This run uses the IHP SG13G2 PDK with a modified .lib file. The gates' delay, capacitance and power values were changed, so the results differ from those of the original IHP SG13G2. The other PDK files (.lef, .gds, wire RC) are unchanged.

### src/rtl/da_ctrl_pkg.sv
// rtl/da_ctrl_pkg.sv - shared constants and types for the NCO update controller
//
// Purpose: default register addresses, command bit positions and the
// update-sequence state enumeration used by da_nco_update_ctrl and
// da_shadow_regs.
package da_ctrl_pkg;

  localparam logic [15:0] DEF_ADDR_FAH = 16'h0002;
  localparam logic [15:0] DEF_ADDR_FAL = 16'h0003;
  localparam logic [15:0] DEF_ADDR_FBH = 16'h0004;
  localparam logic [15:0] DEF_ADDR_FBL = 16'h0005;
  localparam logic [15:0] DEF_ADDR_PA  = 16'h0006;
  localparam logic [15:0] DEF_ADDR_PB  = 16'h0007;
  localparam logic [15:0] DEF_ADDR_CMD = 16'h000C;

  localparam int CMD_COMMIT_BIT  = 0;
  localparam int CMD_RUN_BIT     = 1;
  localparam int CMD_CLR_ERR_BIT = 2;

  typedef enum logic [2:0] {
    ST_IDLE   = 3'd0,
    ST_STOP   = 3'd1,
    ST_CLR    = 3'd2,
    ST_LOAD   = 3'd3,
    ST_SETTLE = 3'd4,
    ST_START  = 3'd5
  } state_t;

endpackage

### src/rtl/da_shadow_regs.sv
// rtl/da_shadow_regs.sv - bus write decode and shadow register bank
//
// Purpose: captures bus writes into the six shadow registers and flags
// command-register writes for the controller FSM.
// Ports:
//   i_clk, i_rst          clock, synchronous active-high reset
//   i_cs_n, i_wr_en       chip select (active-low), write enable
//   i_addr, i_data        bus address / write data
//   o_fah..o_pb           shadow register contents
//   o_cmd_wr              one-cycle strobe: a write to the command address
//   o_cmd_bits            command bits [2:0] of that write
module da_shadow_regs
  import da_ctrl_pkg::*;
#(
  parameter logic [15:0] ADDR_FAH = DEF_ADDR_FAH,
  parameter logic [15:0] ADDR_FAL = DEF_ADDR_FAL,
  parameter logic [15:0] ADDR_FBH = DEF_ADDR_FBH,
  parameter logic [15:0] ADDR_FBL = DEF_ADDR_FBL,
  parameter logic [15:0] ADDR_PA  = DEF_ADDR_PA,
  parameter logic [15:0] ADDR_PB  = DEF_ADDR_PB,
  parameter logic [15:0] ADDR_CMD = DEF_ADDR_CMD
) (
  input  logic        i_clk,
  input  logic        i_rst,
  input  logic        i_cs_n,
  input  logic        i_wr_en,
  input  logic [15:0] i_addr,
  input  logic [15:0] i_data,
  output logic [15:0] o_fah,
  output logic [15:0] o_fal,
  output logic [15:0] o_fbh,
  output logic [15:0] o_fbl,
  output logic [15:0] o_pa,
  output logic [15:0] o_pb,
  output logic        o_cmd_wr,
  output logic [2:0]  o_cmd_bits
);

  logic        w_wr;
  logic [15:0] r_fah, r_fal, r_fbh, r_fbl, r_pa, r_pb;

  assign w_wr = ~i_cs_n & i_wr_en;

  always_ff @(posedge i_clk) begin
    if (i_rst) begin
      r_fah <= '0;
      r_fal <= '0;
      r_fbh <= '0;
      r_fbl <= '0;
      r_pa  <= '0;
      r_pb  <= '0;
    end else if (w_wr) begin
      // Unmapped addresses (including CMD) fall through untouched.
      if (i_addr == ADDR_FAH) r_fah <= i_data;
      if (i_addr == ADDR_FAL) r_fal <= i_data;
      if (i_addr == ADDR_FBH) r_fbh <= i_data;
      if (i_addr == ADDR_FBL) r_fbl <= i_data;
      if (i_addr == ADDR_PA)  r_pa  <= i_data;
      if (i_addr == ADDR_PB)  r_pb  <= i_data;
    end
  end

  assign o_fah      = r_fah;
  assign o_fal      = r_fal;
  assign o_fbh      = r_fbh;
  assign o_fbl      = r_fbl;
  assign o_pa       = r_pa;
  assign o_pb       = r_pb;
  assign o_cmd_wr   = w_wr && (i_addr == ADDR_CMD);
  assign o_cmd_bits = i_data[2:0];

endmodule

### src/rtl/da_nco_update_ctrl.sv
// rtl/da_nco_update_ctrl.sv - glitch-free NCO frequency/phase update sequencer
//
// Purpose: on a COMMIT command, stops the NCO, clears its accumulator, copies
// the shadow frequency/phase words to the active outputs, waits SETTLE_CYC
// cycles and restarts the NCO.
// Ports:
//   CLK_BASE, RST             clock, synchronous active-high reset
//   CS, WR_EN, ADDR, DATA     register write bus (CS active-low)
//   FREQAH_W..FREQBL_W        active frequency words
//   PHASEA_OUT, PHASEB_OUT    active phase words
//   NCO_EN, ACC_CLR           NCO accumulate enable / accumulator clear
//   BUSY, DONE, ERR           sequence in progress / completion pulse / sticky error
module da_nco_update_ctrl
  import da_ctrl_pkg::*;
#(
  parameter logic [15:0] ADDR_FAH   = DEF_ADDR_FAH,
  parameter logic [15:0] ADDR_FAL   = DEF_ADDR_FAL,
  parameter logic [15:0] ADDR_FBH   = DEF_ADDR_FBH,
  parameter logic [15:0] ADDR_FBL   = DEF_ADDR_FBL,
  parameter logic [15:0] ADDR_PA    = DEF_ADDR_PA,
  parameter logic [15:0] ADDR_PB    = DEF_ADDR_PB,
  parameter logic [15:0] ADDR_CMD   = DEF_ADDR_CMD,
  parameter int          SETTLE_CYC = 16
) (
  input  logic        CLK_BASE,
  input  logic        RST,
  input  logic        CS,
  input  logic        WR_EN,
  input  logic [15:0] ADDR,
  input  logic [15:0] DATA,
  output logic [15:0] FREQAH_W,
  output logic [15:0] FREQAL_W,
  output logic [15:0] FREQBH_W,
  output logic [15:0] FREQBL_W,
  output logic [15:0] PHASEA_OUT,
  output logic [15:0] PHASEB_OUT,
  output logic        NCO_EN,
  output logic        ACC_CLR,
  output logic        BUSY,
  output logic        DONE,
  output logic        ERR
);

  // Counter is preloaded with S-1 in LOAD so SETTLE lasts exactly S cycles.
  // Unused when SETTLE_CYC is 0 because LOAD then skips SETTLE.
  localparam logic [7:0] SETTLE_INIT = 8'(SETTLE_CYC - 1);

  state_t      r_state, w_next;
  logic        r_run_en, r_err;
  logic [7:0]  r_settle_cnt;
  logic [15:0] r_fah, r_fal, r_fbh, r_fbl, r_pa, r_pb;

  logic [15:0] w_sh_fah, w_sh_fal, w_sh_fbh, w_sh_fbl, w_sh_pa, w_sh_pb;
  logic        w_cmd_wr;
  logic [2:0]  w_cmd_bits;
  logic        w_busy, w_nco_en, w_acc_clr, w_done;
  logic        w_commit;

  da_shadow_regs #(
    .ADDR_FAH (ADDR_FAH),
    .ADDR_FAL (ADDR_FAL),
    .ADDR_FBH (ADDR_FBH),
    .ADDR_FBL (ADDR_FBL),
    .ADDR_PA  (ADDR_PA),
    .ADDR_PB  (ADDR_PB),
    .ADDR_CMD (ADDR_CMD)
  ) u_shadow (
    .i_clk      (CLK_BASE),
    .i_rst      (RST),
    .i_cs_n     (CS),
    .i_wr_en    (WR_EN),
    .i_addr     (ADDR),
    .i_data     (DATA),
    .o_fah      (w_sh_fah),
    .o_fal      (w_sh_fal),
    .o_fbh      (w_sh_fbh),
    .o_fbl      (w_sh_fbl),
    .o_pa       (w_sh_pa),
    .o_pb       (w_sh_pb),
    .o_cmd_wr   (w_cmd_wr),
    .o_cmd_bits (w_cmd_bits)
  );

  assign w_commit = w_cmd_wr && w_cmd_bits[CMD_COMMIT_BIT];

  // State register
  always_ff @(posedge CLK_BASE) begin
    if (RST) r_state <= ST_IDLE;
    else     r_state <= w_next;
  end

  // Next-state logic; commits are only honoured from IDLE.
  always_comb begin
    w_next = r_state;
    case (r_state)
      ST_IDLE:   if (w_commit) w_next = ST_STOP;
      ST_STOP:   w_next = ST_CLR;
      ST_CLR:    w_next = ST_LOAD;
      ST_LOAD:   w_next = (SETTLE_CYC == 0) ? ST_START : ST_SETTLE;
      ST_SETTLE: if (r_settle_cnt == 8'd0) w_next = ST_START;
      ST_START:  w_next = ST_IDLE;
      default:   w_next = ST_IDLE;
    endcase
  end

  // Moore output decode
  always_comb begin
    w_busy    = 1'b1;
    w_nco_en  = 1'b0;
    w_acc_clr = 1'b0;
    w_done    = 1'b0;
    case (r_state)
      ST_IDLE: begin
        w_busy   = 1'b0;
        w_nco_en = r_run_en;
      end
      ST_CLR:   w_acc_clr = 1'b1;
      ST_START: begin
        w_nco_en = 1'b1;
        w_done   = 1'b1;
      end
      default: ;
    endcase
  end

  // Active registers, settle counter, run enable and sticky error
  always_ff @(posedge CLK_BASE) begin
    if (RST) begin
      r_fah        <= '0;
      r_fal        <= '0;
      r_fbh        <= '0;
      r_fbl        <= '0;
      r_pa         <= '0;
      r_pb         <= '0;
      r_settle_cnt <= '0;
      r_run_en     <= 1'b0;
      r_err        <= 1'b0;
    end else begin
      // LOAD samples the shadow registers as they stood before this edge, so
      // a bus write landing on the same edge stays in the shadow bank.
      if (r_state == ST_LOAD) begin
        r_fah        <= w_sh_fah;
        r_fal        <= w_sh_fal;
        r_fbh        <= w_sh_fbh;
        r_fbl        <= w_sh_fbl;
        r_pa         <= w_sh_pa;
        r_pb         <= w_sh_pb;
        r_settle_cnt <= SETTLE_INIT;
      end else if (r_state == ST_SETTLE && r_settle_cnt != 8'd0) begin
        r_settle_cnt <= r_settle_cnt - 8'd1;
      end

      if (r_state == ST_START)
        r_run_en <= 1'b1;
      else if (r_state == ST_IDLE && w_cmd_wr && !w_cmd_bits[CMD_COMMIT_BIT])
        r_run_en <= w_cmd_bits[CMD_RUN_BIT];

      // Any command during a sequence is an error; setting beats clearing.
      if (w_cmd_wr && w_busy)
        r_err <= 1'b1;
      else if (w_cmd_wr && w_cmd_bits[CMD_CLR_ERR_BIT])
        r_err <= 1'b0;
    end
  end

  assign FREQAH_W   = r_fah;
  assign FREQAL_W   = r_fal;
  assign FREQBH_W   = r_fbh;
  assign FREQBL_W   = r_fbl;
  assign PHASEA_OUT = r_pa;
  assign PHASEB_OUT = r_pb;
  assign NCO_EN     = w_nco_en;
  assign ACC_CLR    = w_acc_clr;
  assign BUSY       = w_busy;
  assign DONE       = w_done;
  assign ERR        = r_err;

endmodule

### config.mk
export PLATFORM = ihp-sg13g2
export DESIGN_NAME = da_nco_update_ctrl
export DESIGN_NICKNAME = d
export VERILOG_FILES = /design/src/rtl/da_ctrl_pkg.sv /design/src/rtl/da_shadow_regs.sv /design/src/rtl/da_nco_update_ctrl.sv
export SDC_FILE = /design/constraint.sdc
export NUM_CORES = 1
export LEC_CHECK = 0
export ABC_AREA = 1
export BUFFER_PORTS_ARGS = -buffer_cell sg13g2_buf_4
export CORE_UTILIZATION = 50
export DETAILED_ROUTE_END_ITERATION = 6
export LIB_FILES = /design/modified/sg13g2_stdcell_typ_1p20V_25C.lib
export PLACE_DENSITY_LB_ADDON = 0.15
export SYNTH_ARGS = -nofsm -noshare
export SYNTH_HDL_FRONTEND = slang
export SYNTH_SLANG_ARGS = --single-unit
### constraint.sdc
create_clock -name CLK_BASE -period 1.75 [get_ports CLK_BASE]
set_input_delay 0.35 -clock CLK_BASE [delete_from_list [all_inputs] [get_ports CLK_BASE]]
set_output_delay 0.35 -clock CLK_BASE [all_outputs]
set_load 0.02 [all_outputs]
### ihp-sg13g2_excerpts/config.mk
# From ihp-sg13g2/config.mk (excerpt)
# A value set with ?= is a default, which the design's own settings replace.
export DONT_USE_CELLS += \
sg13g2_lgcp_1 \
sg13g2_sighold \
sg13g2_slgcp_1 \
sg13g2_dfrbp_2
export CORE_MARGIN ?= 17.5
export PLACE_DENSITY ?= 0.65
export MIN_ROUTING_LAYER    ?= Metal2
export MAX_ROUTING_LAYER    ?= Metal5
### ihp-sg13g2_excerpts/tech.lef
# From ihp-sg13g2/lef/sg13g2_tech.lef (excerpt)
LAYER Metal1
  TYPE ROUTING ;
  DIRECTION HORIZONTAL ;
  PITCH 0.42 ;
  WIDTH 0.16 ;
END Metal1
LAYER Metal2
  TYPE ROUTING ;
  DIRECTION VERTICAL ;
  PITCH 0.48 ;
  WIDTH 0.20 ;
END Metal2
LAYER Metal3
  TYPE ROUTING ;
  DIRECTION HORIZONTAL ;
  PITCH 0.42 ;
  WIDTH 0.20 ;
END Metal3
LAYER Metal4
  TYPE ROUTING ;
  DIRECTION VERTICAL ;
  PITCH 0.48 ;
  WIDTH 0.20 ;
END Metal4
LAYER Metal5
  TYPE ROUTING ;
  DIRECTION HORIZONTAL ;
  PITCH 0.42 ;
  WIDTH 0.20 ;
END Metal5
# From ihp-sg13g2/lef/sg13g2_stdcell.lef (excerpt)
SITE CoreSite
  CLASS CORE ;
  SIZE 0.48 BY 3.78 ;
END CoreSite
### ihp-sg13g2_excerpts/setRC.tcl
# From ihp-sg13g2/setRC.tcl (excerpt)
# kohm/um and pF/um, for estimates until the routed wires are extracted.
set_layer_rc -layer Metal2 -resistance 2.53519E-03 -capacitance 1.69121E-04
set_layer_rc -layer Metal3 -resistance 1.54329E-03 -capacitance 1.82832E-04
set_layer_rc -layer Metal4 -resistance 6.31424E-04 -capacitance 1.66454E-04
set_layer_rc -layer Metal5 -resistance 6.84051E-04 -capacitance 8.57431E-05
set_wire_rc -signal -resistance 2.07259E-03 -capacitance 1.73072E-04
set_wire_rc -clock -resistance 2.48603E-03 -capacitance 1.44812E-04
### ihp-sg13g2_excerpts/modified/cells.lib
/* modified .lib (not the original values) */
/* An excerpt, not the whole library; the values are the modified ones that the flow read. It holds,
   for a selection of cell families, the type with the most instances after synthesis (run 1). It
   also covers part of the worst setup path after layout (run 1). Some of that path's arcs have
   their delay table, with only the index points near the path's slews and loads. Where several
   tables fit an arc's edges, the slowest sets its delay; tables that set no delay on this path are
   left out. Further tables are examples, with their first few index points only. Other cells,
   attributes and tables are omitted. */
/* /design/modified/sg13g2_stdcell_typ_1p20V_25C.lib (modified) */
library (sg13g2_stdcell_typ_1p20V_25C) {
  delay_model : table_lookup;
  capacitive_load_unit (1,pf);
  leakage_power_unit : "1pW";
  time_unit : "1ns";
  voltage_unit : "1V";
  nom_voltage : 1.2;
  power_lut_template (POWER_7x7ds1) {
    variable_1 : input_transition_time;
    variable_2 : total_output_net_capacitance;
  }
  lu_table_template (TIMING_DELAY_7x7ds1) {
    variable_1 : input_net_transition;
    variable_2 : total_output_net_capacitance;
  }
  power_lut_template (passive_POWER_7x1ds1) {
    variable_1 : input_transition_time;
  }
  cell (sg13g2_a21o_1) {
    area : 12.7008;
    pin (X) {
      direction : "output";
      function : "((A1*A2)+B1)";
      max_capacitance : 0.3;
      timing () {
        related_pin : "A1";
        timing_sense : positive_unate;
        timing_type : combinational;
        when : "!B1";
        cell_rise (TIMING_DELAY_7x7ds1) {
          index_1 ("0.174, 0.3294, 0.6408");
          index_2 ("0.001, 0.0234, 0.039");
          values ( \
            "0.184687, 0.278208, 0.335442", \
            "0.23337, 0.328669, 0.386159", \
            "0.302081, 0.404076, 0.461018" \
          );
        }
      }
    }
    pin (A1) {
      direction : "input";
      capacitance : 0.00277193;
    }
    pin (A2) {
      direction : "input";
      capacitance : 0.00286349;
    }
    pin (B1) {
      direction : "input";
      capacitance : 0.00268426;
    }
  }
  cell (sg13g2_a21oi_1) {
    area : 9.072;
    cell_leakage_power : 112.187;
    pin (Y) {
      direction : "output";
      function : "!((A1*A2)+B1)";
      max_capacitance : 0.3;
      internal_power () {
        related_pin : "B1";
        rise_power (POWER_7x7ds1) {
          index_1 ("0.0186, 0.0966");
          index_2 ("0.001, 0.0234, 0.039");
          values ( \
            "0.00178587, 0.00214219, 0.00210932", \
            "0.00173854, 0.00194401, 0.00198226" \
          );
        }
      }
    }
    pin (A1) {
      direction : "input";
      capacitance : 0.0030742;
    }
    pin (A2) {
      direction : "input";
      capacitance : 0.00311048;
    }
    pin (B1) {
      direction : "input";
      capacitance : 0.00293586;
    }
  }
  cell (sg13g2_and3_1) {
    area : 12.7008;
    cell_leakage_power : 196.527;
    pin (X) {
      direction : "output";
      function : "(A*B*C)";
      max_capacitance : 0.3;
      timing () {
        related_pin : "A";
        timing_sense : positive_unate;
        timing_type : combinational;
        cell_rise (TIMING_DELAY_7x7ds1) {
          index_1 ("0.0186, 0.0966, 0.174");
          index_2 ("0.001, 0.0234");
          values ( \
            "0.111476, 0.20523", \
            "0.150908, 0.245294", \
            "0.179613, 0.275902" \
          );
        }
      }
    }
    pin (A) {
      direction : "input";
      capacitance : 0.00342322;
    }
    pin (B) {
      direction : "input";
      capacitance : 0.00339445;
    }
    pin (C) {
      direction : "input";
      capacitance : 0.00340535;
    }
  }
  cell (sg13g2_buf_1) {
    area : 7.2576;
    cell_leakage_power : 113.627;
    pin (X) {
      direction : "output";
      function : "A";
      max_capacitance : 0.3;
    }
    pin (A) {
      direction : "input";
      capacitance : 0.00226339;
    }
  }
  cell (sg13g2_buf_4) {
    area : 14.5152;
    pin (X) {
      direction : "output";
      function : "A";
      max_capacitance : 1.2;
      timing () {
        related_pin : "A";
        timing_sense : positive_unate;
        timing_type : combinational;
        cell_rise (TIMING_DELAY_7x7ds1) {
          index_1 ("0.0186, 0.0966");
          index_2 ("0.001, 0.0936");
          values ( \
            "0.0673196, 0.139148", \
            "0.106934, 0.179886" \
          );
        }
      }
    }
    pin (A) {
      direction : "input";
      capacitance : 0.00370215;
    }
  }
  cell (sg13g2_dfrbpq_1) {
    area : 48.9888;
    cell_leakage_power : 1000.61;
    pin (Q) {
      direction : "output";
      function : "IQ";
      max_capacitance : 0.3;
      timing () {
        related_pin : "CLK";
        timing_sense : non_unate;
        timing_type : rising_edge;
        cell_fall (TIMING_DELAY_7x7ds1) {
          index_1 ("0.0186, 0.0966, 0.174");
          index_2 ("0.001, 0.0234, 0.039");
          values ( \
            "0.135771, 0.184024, 0.214483", \
            "0.168867, 0.217231, 0.247811", \
            "0.191116, 0.239454, 0.270001" \
          );
        }
      }
    }
    pin (CLK) {
      direction : "input";
      capacitance : 0.00304665;
      internal_power () {
        rise_power (passive_POWER_7x1ds1) {
          index_1 ("0.0186, 0.0966, 0.174");
          values ( \
            "0.0117096, 0.0113001, 0.0113281" \
          );
        }
      }
    }
    pin (D) {
      direction : "input";
      capacitance : 0.00156158;
    }
    pin (RESET_B) {
      direction : "input";
      capacitance : 0.00559533;
    }
    ff (IQ,IQN) {
      clear : "RESET_B'";
      clocked_on : "CLK";
      next_state : "D";
    }
  }
  cell (sg13g2_inv_1) {
    area : 5.4432;
    cell_leakage_power : 116.556;
    pin (Y) {
      direction : "output";
      function : "!(A)";
      max_capacitance : 0.3;
      timing () {
        related_pin : "A";
        timing_sense : negative_unate;
        timing_type : combinational;
        cell_fall (TIMING_DELAY_7x7ds1) {
          index_1 ("0.0966, 0.174");
          index_2 ("0.001, 0.0234, 0.039");
          values ( \
            "0.0428589, 0.127278, 0.167921", \
            "0.0544393, 0.164047, 0.211866" \
          );
        }
      }
    }
    pin (A) {
      direction : "input";
      capacitance : 0.00335492;
    }
  }
  cell (sg13g2_nand3_1) {
    area : 9.072;
    cell_leakage_power : 135.136;
    pin (Y) {
      direction : "output";
      function : "!(A*B*C)";
      max_capacitance : 0.3;
      timing () {
        related_pin : "A";
        timing_sense : negative_unate;
        timing_type : combinational;
        cell_rise (TIMING_DELAY_7x7ds1) {
          index_1 ("0.0186, 0.0966");
          index_2 ("0.001, 0.0234");
          values ( \
            "0.0325356, 0.113522", \
            "0.0626036, 0.168107" \
          );
        }
      }
    }
    pin (A) {
      direction : "input";
      capacitance : 0.00391649;
    }
    pin (B) {
      direction : "input";
      capacitance : 0.00409291;
    }
    pin (C) {
      direction : "input";
      capacitance : 0.00405167;
    }
  }
  cell (sg13g2_nor2_1) {
    area : 7.2576;
    pin (Y) {
      direction : "output";
      function : "!(A+B)";
      max_capacitance : 0.3;
      timing () {
        related_pin : "A";
        timing_sense : negative_unate;
        timing_type : combinational;
        cell_rise (TIMING_DELAY_7x7ds1) {
          index_1 ("0.0186, 0.0966");
          index_2 ("0.001, 0.0234, 0.039");
          values ( \
            "0.0515959, 0.212688, 0.323116", \
            "0.080701, 0.250969, 0.361769" \
          );
        }
      }
    }
    pin (A) {
      direction : "input";
      capacitance : 0.00367922;
    }
    pin (B) {
      direction : "input";
      capacitance : 0.00353206;
    }
  }
  cell (sg13g2_nor2_2) {
    area : 10.8864;
    cell_leakage_power : 243.816;
    pin (Y) {
      direction : "output";
      function : "!(A+B)";
      max_capacitance : 0.3;
    }
    pin (A) {
      direction : "input";
      capacitance : 0.00702202;
    }
    pin (B) {
      direction : "input";
      capacitance : 0.00678123;
    }
  }
  cell (sg13g2_o21ai_1) {
    area : 9.072;
    cell_leakage_power : 188.694;
    pin (Y) {
      direction : "output";
      function : "!((A1+A2)*B1)";
      max_capacitance : 0.3;
      timing () {
        related_pin : "A1";
        timing_sense : negative_unate;
        timing_type : combinational;
        cell_rise (TIMING_DELAY_7x7ds1) {
          index_1 ("0.0186, 0.0966, 0.174");
          index_2 ("0.001, 0.0234");
          values ( \
            "0.0895676, 0.29966", \
            "0.127767, 0.343083", \
            "0.152605, 0.380245" \
          );
        }
      }
      internal_power () {
        related_pin : "B1";
        rise_power (POWER_7x7ds1) {
          index_1 ("0.0186, 0.0966");
          index_2 ("0.001, 0.0234, 0.039");
          values ( \
            "0.00163983, 0.00213711, 0.00212973", \
            "0.00149133, 0.00190857, 0.0019463" \
          );
        }
      }
    }
    pin (A1) {
      direction : "input";
      capacitance : 0.00340527;
    }
    pin (A2) {
      direction : "input";
      capacitance : 0.00337401;
    }
    pin (B1) {
      direction : "input";
      capacitance : 0.00324173;
    }
  }
  cell (sg13g2_tiehi) {
    area : 7.2576;
    cell_leakage_power : 117.294;
    pin (L_HI) {
      direction : "output";
      function : "1";
    }
  }
  cell (sg13g2_xnor2_1) {
    area : 14.5152;
    cell_leakage_power : 188.924;
    pin (Y) {
      direction : "output";
      function : "!(A^B)";
      max_capacitance : 0.3;
      timing () {
        related_pin : "A";
        timing_sense : non_unate;
        timing_type : combinational;
        cell_rise (TIMING_DELAY_7x7ds1) {
          index_1 ("0.0186, 0.0966, 0.174");
          index_2 ("0.001, 0.0234, 0.039");
          values ( \
            "0.0794183, 0.272166, 0.403467", \
            "0.119629, 0.319131, 0.450963", \
            "0.144609, 0.359696, 0.492667" \
          );
        }
      }
    }
    pin (A) {
      direction : "input";
      capacitance : 0.00708346;
    }
    pin (B) {
      direction : "input";
      capacitance : 0.00641127;
    }
  }
}
(results with the modified .lib)
* After elaboration in Yosys (flattened, before gate mapping)
Cells that the tools add are included.
Operators by class: shift operators 0, multiply operators 0, equal/unequal tests 14, mux-type cells 13, bitwise gates (word level) 2, divide/modulo/power cells 0, $add $sub $neg 1, $lt $le $gt $ge 0, reductions and logical operators 22
Operator list (number):
- equality test 16 x 3 -> 1 bit (second input constant) | 4
- equality test 16 x 2 -> 1 bit (second input constant) | 2
- equality test 16 x 4 -> 1 bit (second input constant) | 1
- one-hot mux 3 bit (5 select lines) | 1
- AND reduction 2 bit | 7
- logical NOT 8 bit | 1
- 2-to-1 mux 4 bit | 2
- nonzero test 8 bit | 1
- subtractor 8 x 1 -> 8 bit (second input constant) | 1
- logical AND 1 bit | 7
- 2-to-1 mux 1 bit | 7
- equality test 3 x 2 -> 1 bit (second input constant) | 2
- equality test 3 bit (second input constant) | 2
- 2-to-1 mux 3 bit | 2
- nonzero test 2 bit | 3
- inequality test 2 bit (second input constant) | 2
- equality test 3 x 1 -> 1 bit (second input constant) | 1
- logical NOT 3 bit | 1
- one-hot mux 1 bit (2 select lines) | 1
- OR reduction 2 bit | 1
- bitwise AND 1 bit | 1
- logical NOT 1 bit | 1
- NOT 1 bit | 1
Word-level totals: memory bits (read-only) 0, register bits after elaboration 205, memory bits (writable) 0, latch bits 0, memories kept 0, word-level logic and storage cells 69

* Logic depth before layout (Yosys ltp)
Gate-level depths: netlist (run 1).
depth in word-level cells 7, depth in mapped cells 9

* Modules after synthesis
A second synthesis (run 1) with hierarchy kept.
Unflattened totals: cell total of the unflattened synthesis 969, area, all modules 17383.8 sq um
By module, submodules not included:
- da_shadow_regs | area each 8872.4 sq um, seq. area each 4702.9 sq um, cells an instance 459, times used 1
- da_nco_update_ctrl | area each 8511.4 sq um, seq. area each 5339.8 sq um, cells an instance 510, times used 1

* Least setup slack after synthesis (run 1)
Ideal clock, no wire load.
path type input to register, start in ADDR[12], end reg u_shadow.r_fal[10], in the netlist u_shadow.o_fal[10], arrival 1.297 ns, data required time 1.636 ns, setup slack 0.339 ns, stages on the path 8, library setup time 0.114 ns, cells stage by stage nor2_2 -> nand2_2 -> nor2_2 -> nand3b_1 -> nor2_2 -> buf_8 -> o21ai_1 -> a21oi_1
Between the ends: longest elaborated chain between the ends 2
RTL lines:
- start: declaration | line da_nco_update_ctrl.sv:29 | input logic [15:0] ADDR,
- equality test 16 x 2 -> 1 bit | line da_shadow_regs.sv:55 | if (i_addr == ADDR_FAL) r_fal <= i_data;
- AND reduction 2 bit (no line)
- end signal: assignment | line da_shadow_regs.sv:55
- end: declaration | line da_shadow_regs.sv:40 | logic [15:0] r_fah, r_fal, r_fbh, r_fbl, r_pa, r_pb;
No other way between the ends. A chain may end at the register's enable or synchronous reset.

* Final worst setup path (run 1)
start reg r_state[0], end out NCO_EN
Between the ends: longest elaborated chain between the ends 2
RTL lines:
- start: declaration | line da_nco_update_ctrl.sv:48 | state_t r_state, w_next;
- start signal: assignment | line da_nco_update_ctrl.sv:89 | else r_state <= w_next;
- equality test 3 bit / logical NOT 3 bit (equally long branches) | line da_nco_update_ctrl.sv:112 | case (r_state)
- one-hot mux 1 bit (2 select lines) * | line da_nco_update_ctrl.sv:112
- end: declaration | line da_nco_update_ctrl.sv:37 | output logic NCO_EN,
Mark *: on every way between the ends. The rest lies on a longest branch, timed or not.

* Use of the excerpt's cells after synthesis (run 1)
Cells by type:
- dfrbpq_1 | number 205, area 10042.7 sq um
- a21oi_1 | number 204, area 1850.7 sq um
- o21ai_1 | number 195, area 1769.0 sq um
- inv_1 | number 130, area 707.6 sq um
- buf_1 | number 45, area 326.6 sq um
- nor2_2 | number 17, area 185.1 sq um
- nor2_1 | number 17, area 123.4 sq um
- nand3_1 | number 12, area 108.9 sq um
- xnor2_1 | number 2, area 29.0 sq um
- buf_4 | number 1, area 14.5 sq um
- a21o_1 | number 1, area 12.7 sq um
- and3_1 | number 1, area 12.7 sq um
- tiehi | number 1, area 7.3 sq um
- other types (11) | number 44, area 533.4 sq um
- total | number 875, area 15723.6 sq um

* Cell delays on the worst setup path of the routed design (run 1)
Extracted parasitics: loads include the wires, and delays are computed at the effective capacitance, not at the whole load.
Launch: path type register to output, clock arrival at the launching flip-flop 0.2762 ns
Arc by arc:
- dfrbpq_1 | pins CLK to Q, edges rise to fall, wire delay to the input 0.0000 ns, input slew 0.0250 ns, fanout 5, load 0.0217 pF, arc delay 0.1829 ns, output arrival 0.4591 ns
- nor2_1 | pins A to Y, edges fall to rise, wire delay to the input 0.0001 ns, input slew 0.0651 ns, fanout 2, load 0.0093 pF, arc delay 0.1307 ns, output arrival 0.5899 ns
- inv_1 | pins A to Y, edges rise to fall, wire delay to the input 0.0000 ns, input slew 0.1186 ns, fanout 2, load 0.0107 pF, arc delay 0.0859 ns, output arrival 0.6759 ns
- nor2_1 | pins B to Y, edges fall to rise, wire delay to the input 0.0000 ns, input slew 0.0617 ns, fanout 3, load 0.0152 pF, arc delay 0.1679 ns, output arrival 0.8438 ns
- a21o_1 | pins A1 to X, edges rise to rise, wire delay to the input 0.0002 ns, input slew 0.1764 ns, fanout 1, load 0.0042 pF, arc delay 0.1990 ns, output arrival 1.0430 ns
- buf_4 | pins A to X, edges rise to rise, wire delay to the input 0.0000 ns, input slew 0.0472 ns, fanout 1, load 0.0222 pF, arc delay 0.0983 ns, output arrival 1.1414 ns
At the end point: arrival 1.1416 ns, data required time 1.4000 ns, setup slack 0.2584 ns

(results with the modified .lib)
==> results summary, run 1 <==
The flow ran to the end, and the final reports show no timing, DRC or antenna violations. The area added between synthesis and finish came out at 33.4%. 137 I/O pins were placed. The mapped netlist covers 0.0157 mm². The count of buffers added by post-CTS timing repair for setup is 0.

STA classifies the critical path endpoint as an output port. The first global-routing pass estimated 47900 µm of wire. The via count of the first global-routing pass is 7051. The share of total power in the clock network came out at 0.394. The required time at the endpoint of the critical path came out at 1.40 ns. The worst slew margin relative to its limit is 0.865. The number of max-fanout violations in the final report is 0. The number of well taps is 0.

The post-layout net count came out at 1338. In the detailed route, the total length drawn on Metal4 is 289 µm. The mean instance size in the synthesized netlist is 18.0 µm². The final layout contains routed wiring with a total length of 31300 µm. The clock tree synthesis step divided the H-tree into 2 levels. The count of buffers from port buffering came out at 136. The number of antenna violations at the first check in global routing is 0. The number of buffers on the longest clock path came out at 3. The count of endpoints failing hold in the final timing report is 0. Of all cell types, the one taking the most synthesized area is sg13g2_dfrbpq_1. The instance count of the mapped netlist is 875. The worst path arrival time came out at 1.14 ns. The number of synthesis warnings came out at 1. The count of inserted antenna diode cells came out at 0. The worst hold path begins at u_shadow.o_fah[15]. The aggregate global routing overflow came out at 0.

Counting the fill cells in the layout gives 1473. The proportion of power drawn by flip-flops and latches came out at 0.577. Entering global routing, the biggest net connects 9 pins.

The effective utilization at floorplan came out at 0.512. The largest clock skew in the final design came out at 0.00736 ns. The largest fanout on the critical path is 5.

The fraction of the yosys area taken by sequential cells came out at 0.639. The final routed wire length divided by cell count came out at 24.0 µm. The total power after layout is 11.7 mW. The detailed-placement wirelength estimate is 24000 µm. The buffer cell driving the clock tree root is sg13g2_buf_8.

Setup total negative slack on the finished layout was measured at 0 ns. The post-cts hold buffer count is 0. The placer congestion estimate is 0.569. The length of routed Metal3 wiring came out at 14500 µm.

The critical path in this run is classified as reg -> out. The count of antenna-violating nets left after detailed routing came out at 0. In the final routing, the length of wire on Metal2 measures 16500 µm. By area the synthesized netlist is led by sg13g2_dfrbpq_1 (64%), sg13g2_a21oi_1 (12%), sg13g2_o21ai_1 (11%). The internal portion of the total power is 10.1 mW. Setup repair after global routing left no endpoint under its margin. Metal2 is the most crowded layer. The clock insertion delay at the later pin of the skew report is 0.28 ns. After detailed routing, the number of vias per cell comes to 5.21. After synthesis the netlist holds a flip-flop and latch count of 205.

The floorplan step set the die height to 212 µm. The fraction of final layout cells sized beyond drive strength 1 is 0.163. The number of clock sinks came out at 205. The net load switching power came out at 1.60 mW. The fraction of power spent switching nets is 0.136.

The core region is 0.0307 mm². The most used flip-flop cell after synthesis is sg13g2_dfrbpq_1. The global routing Metal3 resource utilization came out at 0.154. The transition time at the pin with the least slew margin came out at 0.340 ns. The clock slew seen by the registers of the worst setup and hold paths is 0.03 ns. The worst slack on hold paths is 0.280 ns. The number of buffers created by CTS came out at 31. The area fraction of the dominant cell type after synthesis is 0.639. The count of unique library cells instantiated by Yosys is 24. Tracing the worst setup path back leads to its startpoint at r_state[0]. TritonCTS built the clock tree. The row count came out at 46. The total of cells resized after clock tree synthesis is 0. The type of the most critical hold path is reg -> reg. Of the available clock period, the critical path in the final layout requires 0.852. Across every metal layer, demand over resource in global routing totals 0.0923. The number of slew-limit violations in the final report was 0. In the global route stage, Metal2 resource usage came out at 0.222.

The smallest clock period supported by the final layout is computed as 1.49 ns. The die width came out at 212 µm. The count of TritonRoute iterations in the first routing pass came out at 4. The final count of negative-setup-slack endpoints came out at 0. The static leakage is 1350 nW. The max-cap violation count is 0. The total via count after detailed routing came out at 6783. For this run, design rule violations remaining after detail routing come to 0.

The total power per unit cell area came out at 560 mW/mm². The die covers 0.0451 mm². The global-route Metal4 utilization is 0. In this run the critical register-to-register path is launched from r_settle_cnt[0]. Of the total power, combinational logic draws 0.029. For this block, the initial DRC count from the detailed router was 233. For this run, the top clock speed supported by timing is 670 MHz. The worst ir drop on vdd is 6.19 mV. The utilization after layout is 0.683. In this run the register-to-register setup slack is 0.38 ns.

The type of origin of the critical path is a flip-flop.
[final timing paths]
| kind | end | cells past startpoint |
|---|---|---|
| hold / removal | FREQAH_W[15] | 2 |
| setup / recovery | NCO_EN | 5 |
| hold reg to reg | FREQAH_W[15] | 2 |
| setup reg to reg | r_settle_cnt[1] | 7 |
[power by group through the flow]
stage / Combinational, mW / Sequential, mW / Clock (mW)
after global placement: 0.328 / 6.83 / 0
final: 0.336 / 6.78 / 4.62
after CTS: 0.333 / 6.78 / 4.66
after floorplan: 0.156 / 6.84 / 0
after global routing: 0.373 / 6.78 / 4.83
after detailed placement: 0.331 / 6.83 / 0
[metal layers]
metal	share of wire	vias to the layer above
Metal5	0	-
Metal4	0.0092	0
Metal3	0.46	58
Metal2	0.53	2976
Metal1	-	3749
[kinds of logic (layout without fill, tap and decap cells)]
kind of cell           after synthesis  after routing  synth area share
AO/OA/AOI/OAI                      401            401             0.232
XOR/XNOR                             2              2           0.00185
buffers and inverters              194            418            0.0835
flip-flops                         205            205             0.639
other                                1            205          0.000462
AND/OR/NAND/NOR                     72             72            0.0437
[cells in the mapped netlist (2+ instances only)]
master,count
sg13g2_buf_2,11
sg13g2_xnor2_1,2
sg13g2_dfrbpq_1,205
sg13g2_nor3_1,5
sg13g2_buf_8,7
sg13g2_inv_1,130
sg13g2_nor2b_2,2
sg13g2_nor3_2,2
sg13g2_nand2_1,6
sg13g2_nand2_2,4
sg13g2_nand3b_1,3
sg13g2_buf_1,45
sg13g2_o21ai_1,195
sg13g2_nand3_1,12
sg13g2_a21oi_1,204
sg13g2_nand2b_1,2
sg13g2_nor2_1,17
sg13g2_nor2_2,17
[through the flow]
step | cells | instance area [µm²] | setup WS (ns)
2_1_floorplan | 1079 | 17200 | 0.339
3_3_place_gp | 1269 | 19600 | 0.109
3_5_place_dp | 1269 | 19600 | 0.0555
4_1_cts | 1303 | 21000 | 0.213
5_1_grt | 1303 | 21000 | 0.118
6_report | 1303 | 21000 | 0.258
[cell type report]
type / count / area [µm²] / area share
timing repair buffer: 254 / 2960 / 0.141
clock buffer: 34 / 1410 / 0.0673
inverter: 130 / 708 / 0.0337
multi-input combinational: 475 / 4360 / 0.208
sequential: 205 / 10000 / 0.479
tie: 205 / 1490 / 0.0709
[worst max-delay path, stage by stage, from the launching register on]
cell,delay [ns]
sg13g2_dfrbpq_1,0.18
sg13g2_nor2_1,0.13
sg13g2_inv_1,0.09
sg13g2_nor2_1,0.17
sg13g2_a21o_1,0.20
sg13g2_buf_4,0.10
[layout by cell type, fill, tap and decap left out, drive strengths merged]
cell	synthesis	routed
a21o	1	1
a21oi	204	204
a22oi	1	1
and3	1	1
buf	64	288
dfrbpq	205	205
inv	130	130
nand2	10	10
nand2b	2	2
nand3	12	12
nand3b	3	3
nand4	1	1
nor2	34	34
nor2b	2	2
nor3	7	7
o21ai	195	195
tiehi	1	205
xnor2	2	2
Note: power is estimated with default switching activity, not from simulation.
==> run 2: changes to the inputs <==
--- a/config.mk
+++ b/config.mk
@@ -7,7 +7,9 @@
 export LEC_CHECK = 0
 export ABC_AREA = 1
 export BUFFER_PORTS_ARGS = -buffer_cell sg13g2_buf_4
+export CORE_MARGIN = 20
 export CORE_UTILIZATION = 50
+export CTS_BUF_LIST = sg13g2_buf_4
 export DETAILED_ROUTE_END_ITERATION = 6
 export LIB_FILES = /design/modified/sg13g2_stdcell_typ_1p20V_25C.lib
 export PLACE_DENSITY_LB_ADDON = 0.15
(results with the modified .lib)
==> run 2 against run 1 <==
Compared with the run above: global-route usage shrank 0.39 points; hold slack better by 0.0040 ns; utilization down 2.0 points; fmax down 4.2%; critical path depth unchanged; clock power fell by 44%; first-iteration DRC count rose by 12%; clock skew increased by 0.0040 ns; via count grew 2.7%.
==> results summary, run 2 (synthesized netlist as in run 1, its figures left out) <==
The static leakage is 1400 nW (was 1350 nW). The floorplan core area was 0.0308 mm² (was 0.0307 mm²). The number of max-fanout violations in the final report came out at 0 (unchanged). The effective utilization at floorplan is 0.511 (was 0.512). The area of the die came to 0.0472 mm² (was 0.0451 mm²). The violation count after the first detailed-routing iteration is 260 (was 233). The placer congestion estimate is 0.552 (was 0.569).

The transition time at the pin with the least slew margin was 0.374 ns (was 0.340 ns). The number of well taps was 0 (unchanged). The required time at the endpoint of the critical path is 1.40 ns (about the same). The clock slew seen by the registers of the worst setup and hold paths is 0.04 ns (was 0.03 ns). The count of buffers added by post-CTS timing repair for setup came to 0 (unchanged). The clock insertion delay at the later pin of the skew report is 0.35 ns (was 0.28 ns). The highest clock rate was 642 MHz (was 670 MHz). The top-level I/O count came out at 137 (unchanged).

The minimum setup slack among reg-to-reg paths came to 0.29 ns (was 0.38 ns). The clock tree from TritonCTS was done (unchanged). The worst slew margin relative to its limit was 0.851 (was 0.865).

The worst slack on hold paths came to 0.284 ns (was 0.280 ns). The cell area after placement came out at 0.0196 mm² (about the same). Result of the run: completed (unchanged). Setup repair after global routing missed its margin: no (unchanged).

The largest clock skew in the final design is 0.0113 ns (was 0.00736 ns). The library cell appearing most often on the critical path was sg13g2_nor2_1 (unchanged). The largest fanout on the critical path came out at 5 (unchanged). The DRC violation count after routing is 0 (unchanged). The type of element capturing the critical path is an output port (unchanged). The count of antenna-violating nets left after detailed routing came out at 0 (unchanged). The via count of the first global-routing pass came out at 7255 (was 7051). The post-layout net count came to 1356 (was 1338). The worst path arrival time was 1.21 ns (was 1.14 ns).

The final count of negative-setup-slack endpoints came out at 0 (unchanged). The maximum number of pins on one net before global-route repair is 9 (unchanged). The number of clock sinks is 205 (unchanged).

The via density per instance came out at 5.18 (was 5.21). The critical-path cell with the highest stage delay is sg13g2_dfrbpq_1 (was sg13g2_a21o_1). The total via count after detailed routing came out at 6963 (was 6783). The start-to-end type of the worst setup path is reg -> out (unchanged). The area added between synthesis and finish is 29.8% (was 33.4%).

The final routed wirelength across all metal layers is 31500 µm (was 31300 µm). The total routing resource utilization after global routing came out at 0.0883 (was 0.0923). The buffer cell driving the clock tree root is sg13g2_buf_4 (was sg13g2_buf_8).

The die width came out at 217 µm (was 212 µm). The max-cap violation count is 0 (unchanged). The type of origin of the critical path is a flip-flop (unchanged). Most frequent cells in the layout: sg13g2_dfrbpq_1 (205), sg13g2_tiehi (205), sg13g2_a21oi_1 (204) (unchanged). The height of the die is 217 µm (was 212 µm). The number of filler instances in the final layout is 1556 (was 1473). The count of TritonRoute iterations in the first routing pass is 4 (unchanged). The count of inserted antenna diode cells came out at 0 (unchanged). The number of buffers on the longest clock path is 3 (unchanged). The final period demand of the worst path is 1.56 ns (was 1.49 ns). The number of buffers created by CTS came out at 47 (was 31). The detailed-placement wirelength estimate came out at 23900 µm (was 24000 µm).

The highest cell delay on the worst timing path came to 0.20 ns (about the same). The ratio of final minimum period to clock period was 0.889 (was 0.852). The count of endpoints failing hold in the final timing report is 0 (unchanged).

The sum of negative setup slack is 0 ns (unchanged). The finished layout cell area came to 0.0204 mm² (was 0.0210 mm²). The number of slew-limit violations in the final report came out at 0 (unchanged). The fraction of final layout cells sized beyond drive strength 1 came out at 0.178 (was 0.163). The row count came out at 46 (unchanged). The worst ir drop on vdd is 4.96 mV (was 6.19 mV). The aggregate global routing overflow came to 0 (unchanged). Cell Chain, Critical Path: nor2_1 > inv_1 > nor2_1 > a21o_1 > buf_4 (unchanged). The count of buffers from port buffering came out at 136 (unchanged). The total number of H-tree levels came out at 3 (was 2). The total of cells resized after clock tree synthesis came to 0 (unchanged). The final routed wire length divided by cell count came out at 23.4 µm (was 24.0 µm). The total power per unit cell area came to 473 mW/mm² (was 560 mW/mm²).

The global-route wire length before repair came out at 48500 µm (was 47900 µm). The type of the most critical hold path is reg -> reg (unchanged). The post-cts hold buffer count came out at 0 (unchanged). The number of antenna violations at the first check in global routing is 0 (unchanged).
[run 2: layer usage]
metal	GRT usage	wire, µm	up-vias
Metal2	0.209	16400	3085
Metal5	0	0	-
Metal4	0.000371	362	0
Metal1	-	-	3815
Metal3	0.150	14800	63
[run 2: where the power goes]
| part | switching (mW) | internal [mW] |
|---|---|---|
| sequential | 0.0126 | 6.73 |
| clock | 1.21 | 1.35 |
| combinational | 0.218 | 0.117 |
| total | 1.44 | 8.20 |
[run 2: critical path: cells and delay by family (launching register included)]
kind	cells	cell delay (ns)
and+or+nand+nor	2	0.28
buffers and inverters	2	0.18
DFF	1	0.20
AOI/OAI and AO/OA	1	0.20
[run 2: worst paths after layout]
check                                       start               to  cells after the start
worst max-delay path                   r_state[0]           NCO_EN                      5
worst min-delay path            u_shadow.o_fbh[8]      FREQBH_W[8]                      2
worst max register to register    r_settle_cnt[0]  r_settle_cnt[2]                      6
worst min register to register  u_shadow.o_fbh[8]      FREQBH_W[8]                      2
[run 2: layout make-up]
cell class / count / area [µm²] / share of cell area
Sequential cell: 205 / 10000 / 0.492
Clock buffer: 49 / 711 / 0.0348
Tie cell: 205 / 1490 / 0.0729
Multi-Input combinational cell: 475 / 4360 / 0.214
Clock inverter: 24 / 145 / 0.00711
Timing Repair Buffer: 256 / 2960 / 0.145
Inverter: 130 / 708 / 0.0347
[run 2: through the flow]
stage | util | std cells | power (mW) | setup WS [ns]
2_1_floorplan | - | 1079 | 7.00 | 0.339
3_3_place_gp | 0.635 | 1271 | 7.16 | 0.0882
3_5_place_dp | 0.635 | 1271 | 7.16 | 0.0359
4_1_cts | 0.663 | 1344 | 9.68 | 0.166
5_1_grt | 0.663 | 1344 | 9.91 | 0.0461
6_report | 0.663 | 1344 | 9.65 | 0.194
==> run 3: changes to the inputs <==
--- a/config.mk
+++ b/config.mk
@@ -9,7 +9,6 @@
 export BUFFER_PORTS_ARGS = -buffer_cell sg13g2_buf_4
 export CORE_MARGIN = 20
 export CORE_UTILIZATION = 50
-export CTS_BUF_LIST = sg13g2_buf_4
 export DETAILED_ROUTE_END_ITERATION = 6
 export LIB_FILES = /design/modified/sg13g2_stdcell_typ_1p20V_25C.lib
 export PLACE_DENSITY_LB_ADDON = 0.15
(results with the modified .lib)
==> run 3 against run 2 <==
Compared with the run above: non-clock buffer count is the same; clock-buffer cell count shrank 15; global-route usage shrank 0.063 points; die area is the same; critical path type unchanged.
==> results summary, run 3 (synthesized netlist as in run 1, its figures left out) <==
The via count of the first global-routing pass is 7146 (was 7255). The area added between synthesis and finish is 33.3% (was 29.8%). The die width came out at 217 µm (unchanged). The number of buffers created by CTS is 31 (was 47). The required time at the endpoint of the critical path is 1.40 ns (about the same). The total of cells resized after clock tree synthesis came out at 0 (unchanged). The maximum number of pins on one net before global-route repair came out at 9 (unchanged). The number of well taps came out at 0 (unchanged). The post-layout net count came out at 1340 (was 1356). The buffer cell driving the clock tree root is sg13g2_buf_8 (was sg13g2_buf_4). The length of routed Metal3 wiring came out at 14600 µm (was 14800 µm). The count of buffers added by post-CTS timing repair for setup came out at 0 (unchanged). The final routed wirelength across all metal layers came out at 31400 µm (was 31500 µm). The sum of negative setup slack came out at 0 ns (unchanged). The clock insertion delay at the later pin of the skew report came out at 0.28 ns (was 0.35 ns). The smallest setup slack after layout is 0.272 ns (was 0.194 ns). The static leakage is 1360 nW (was 1400 nW). Most frequent cells in the layout: sg13g2_dfrbpq_1 (205), sg13g2_tiehi (205), sg13g2_a21oi_1 (204) (unchanged). The worst slack at placement came to 0.0359 ns (unchanged). The effective utilization at floorplan came to 0.511 (unchanged).

Setup repair after global routing missed its margin: no (unchanged). The start-to-end type of the worst setup path is reg -> out (unchanged). The highest clock rate was 677 MHz (was 642 MHz). The row count came out at 46 (unchanged). The total power after layout is 11.7 mW (was 9.65 mW). The final routed wire length divided by cell count is 24.0 µm (was 23.4 µm). The library cell appearing most often on the critical path is sg13g2_nor2_1 (unchanged).

The total routing resource utilization after global routing is 0.0877 (was 0.0883). The critical-path cell with the highest stage delay is sg13g2_a21o_1 (was sg13g2_dfrbpq_1). The total power per unit cell area is 560 mW/mm² (was 473 mW/mm²). The worst ir drop on vdd is 7.17 mV (was 4.96 mV). The count of inserted antenna diode cells is 0 (unchanged). The count of TritonRoute iterations in the first routing pass is 4 (unchanged). The via density per instance is 5.27 (was 5.18).

The top-level I/O count came to 137 (unchanged). The count of buffers from port buffering is 136 (unchanged). The area of the die is 0.0472 mm² (unchanged). The Metal2 layer wirelength in the final routing is 16400 µm (about the same).

The post-cts hold buffer count came out at 0 (unchanged). The placer congestion estimate came out at 0.552 (unchanged). The final period demand of the worst path is 1.48 ns (was 1.56 ns). The highest cell delay on the worst timing path came out at 0.20 ns (about the same).

The ratio of final minimum period to clock period was 0.844 (was 0.889). The worst slack on hold paths is 0.278 ns (was 0.284 ns). The height of the die is 217 µm (unchanged).

Cell Chain, Critical Path: nor2_1 > inv_1 > nor2_1 > a21o_1 > buf_4 (unchanged). The total via count after detailed routing came out at 6873 (was 6963). The count of antenna-violating nets left after detailed routing was 0 (unchanged). The detailed-placement wirelength estimate came out at 23900 µm (unchanged).

The number of antenna violations at the first check in global routing came out at 0 (unchanged). The violation count after the first detailed-routing iteration came out at 242 (was 260). The clock tree from TritonCTS was done (unchanged). The type of element capturing the critical path was an output port (unchanged). The worst path arrival time is 1.13 ns (was 1.21 ns).

The count of endpoints failing hold in the final timing report came out at 0 (unchanged). The number of max-fanout violations in the final report came out at 0 (unchanged). The length of routed Metal4 wiring is 302 µm (was 362 µm). The total number of H-tree levels was 2 (was 3). The max-cap violation count is 0 (unchanged). The finished layout cell area is 0.0210 mm² (was 0.0204 mm²). The number of clock sinks was 205 (unchanged).

The number of buffers on the longest clock path is 3 (unchanged). The floorplan core area came out at 0.0308 mm² (unchanged). The transition time at the pin with the least slew margin is 0.377 ns (was 0.374 ns). The final count of negative-setup-slack endpoints is 0 (unchanged). The minimum setup slack among reg-to-reg paths is 0.30 ns (was 0.29 ns). The type of origin of the critical path is a flip-flop (unchanged). The DRC violation count after routing came out at 0 (unchanged). The clock slew seen by the registers of the worst setup and hold paths is 0.02 ns (was 0.04 ns).

The cell area after placement came out at 0.0196 mm² (unchanged). The number of slew-limit violations in the final report came out at 0 (unchanged). The largest fanout on the critical path is 5 (unchanged). Result of the run: completed (unchanged). The largest clock skew in the final design is 0.00579 ns (was 0.0113 ns).

The aggregate global routing overflow came out at 0 (unchanged). The global-route wire length before repair is 48400 µm (was 48500 µm). The type of the most critical hold path is reg -> reg (unchanged).

The worst slew margin relative to its limit is 0.850 (was 0.851). The fraction of final layout cells sized beyond drive strength 1 is 0.166 (was 0.178).
run 3: cell count changes in the layout (fill, tap and decap cells not counted):
cell           before  now
sg13g2_buf_4      188  139
sg13g2_inv_1      146  130
sg13g2_inv_2        8    0
sg13g2_buf_8        4   10
sg13g2_buf_16       0   28
run 3: critical path: cells and delay by family (launching register included):
kind | cells | cell delay (ns)
and+or+nand+nor | 2 | 0.28
AOI/OAI and AO/OA | 1 | 0.20
DFF | 1 | 0.18
buffers and inverters | 2 | 0.18
run 3: layer usage:
metal | GRT usage | vias to the layer above | share of wire
Metal3 | 0.149 | 54 | 0.47
Metal5 | 0 | - | 0.00022
Metal4 | 0 | 2 | 0.0096
Metal2 | 0.208 | 3059 | 0.52
Metal1 | - | 3758 | -
run 3: path summary, 6_finish.rpt:
path,startpoint,endpoint,cells past startpoint
setup / recovery,r_state[0],NCO_EN,5
hold / removal,u_shadow.o_fbl[0],FREQBL_W[0],2
setup reg to reg,r_settle_cnt[0],r_settle_cnt[2],6
hold reg to reg,u_shadow.o_fbl[0],FREQBL_W[0],2
run 3: stage by stage:
stage / util / std cells
after floorplan: - / 1079
after global placement: 0.635 / 1271
after detailed placement: 0.635 / 1271
after CTS: 0.681 / 1305
after global routing: 0.681 / 1305
final: 0.681 / 1305
run 3: final cells by class:
| type | instances | area (µm²) |
|---|---|---|
| Clock buffer | 34 | 1410 |
| Fill cell | 1494 | 9830 |
| Sequential cell | 205 | 10000 |
| Multi-Input combinational cell | 475 | 4360 |
| Tie cell | 205 | 1490 |
| Inverter | 130 | 708 |
| Timing Repair Buffer | 256 | 2960 |
run 3: report_power, final:
part	switching (mW)	total [mW]	internal, mW
Combinational	0.219	0.336	0.117
Sequential	0.0123	6.78	6.77
Clock	1.37	4.63	3.26
Total	1.60	11.7	10.1
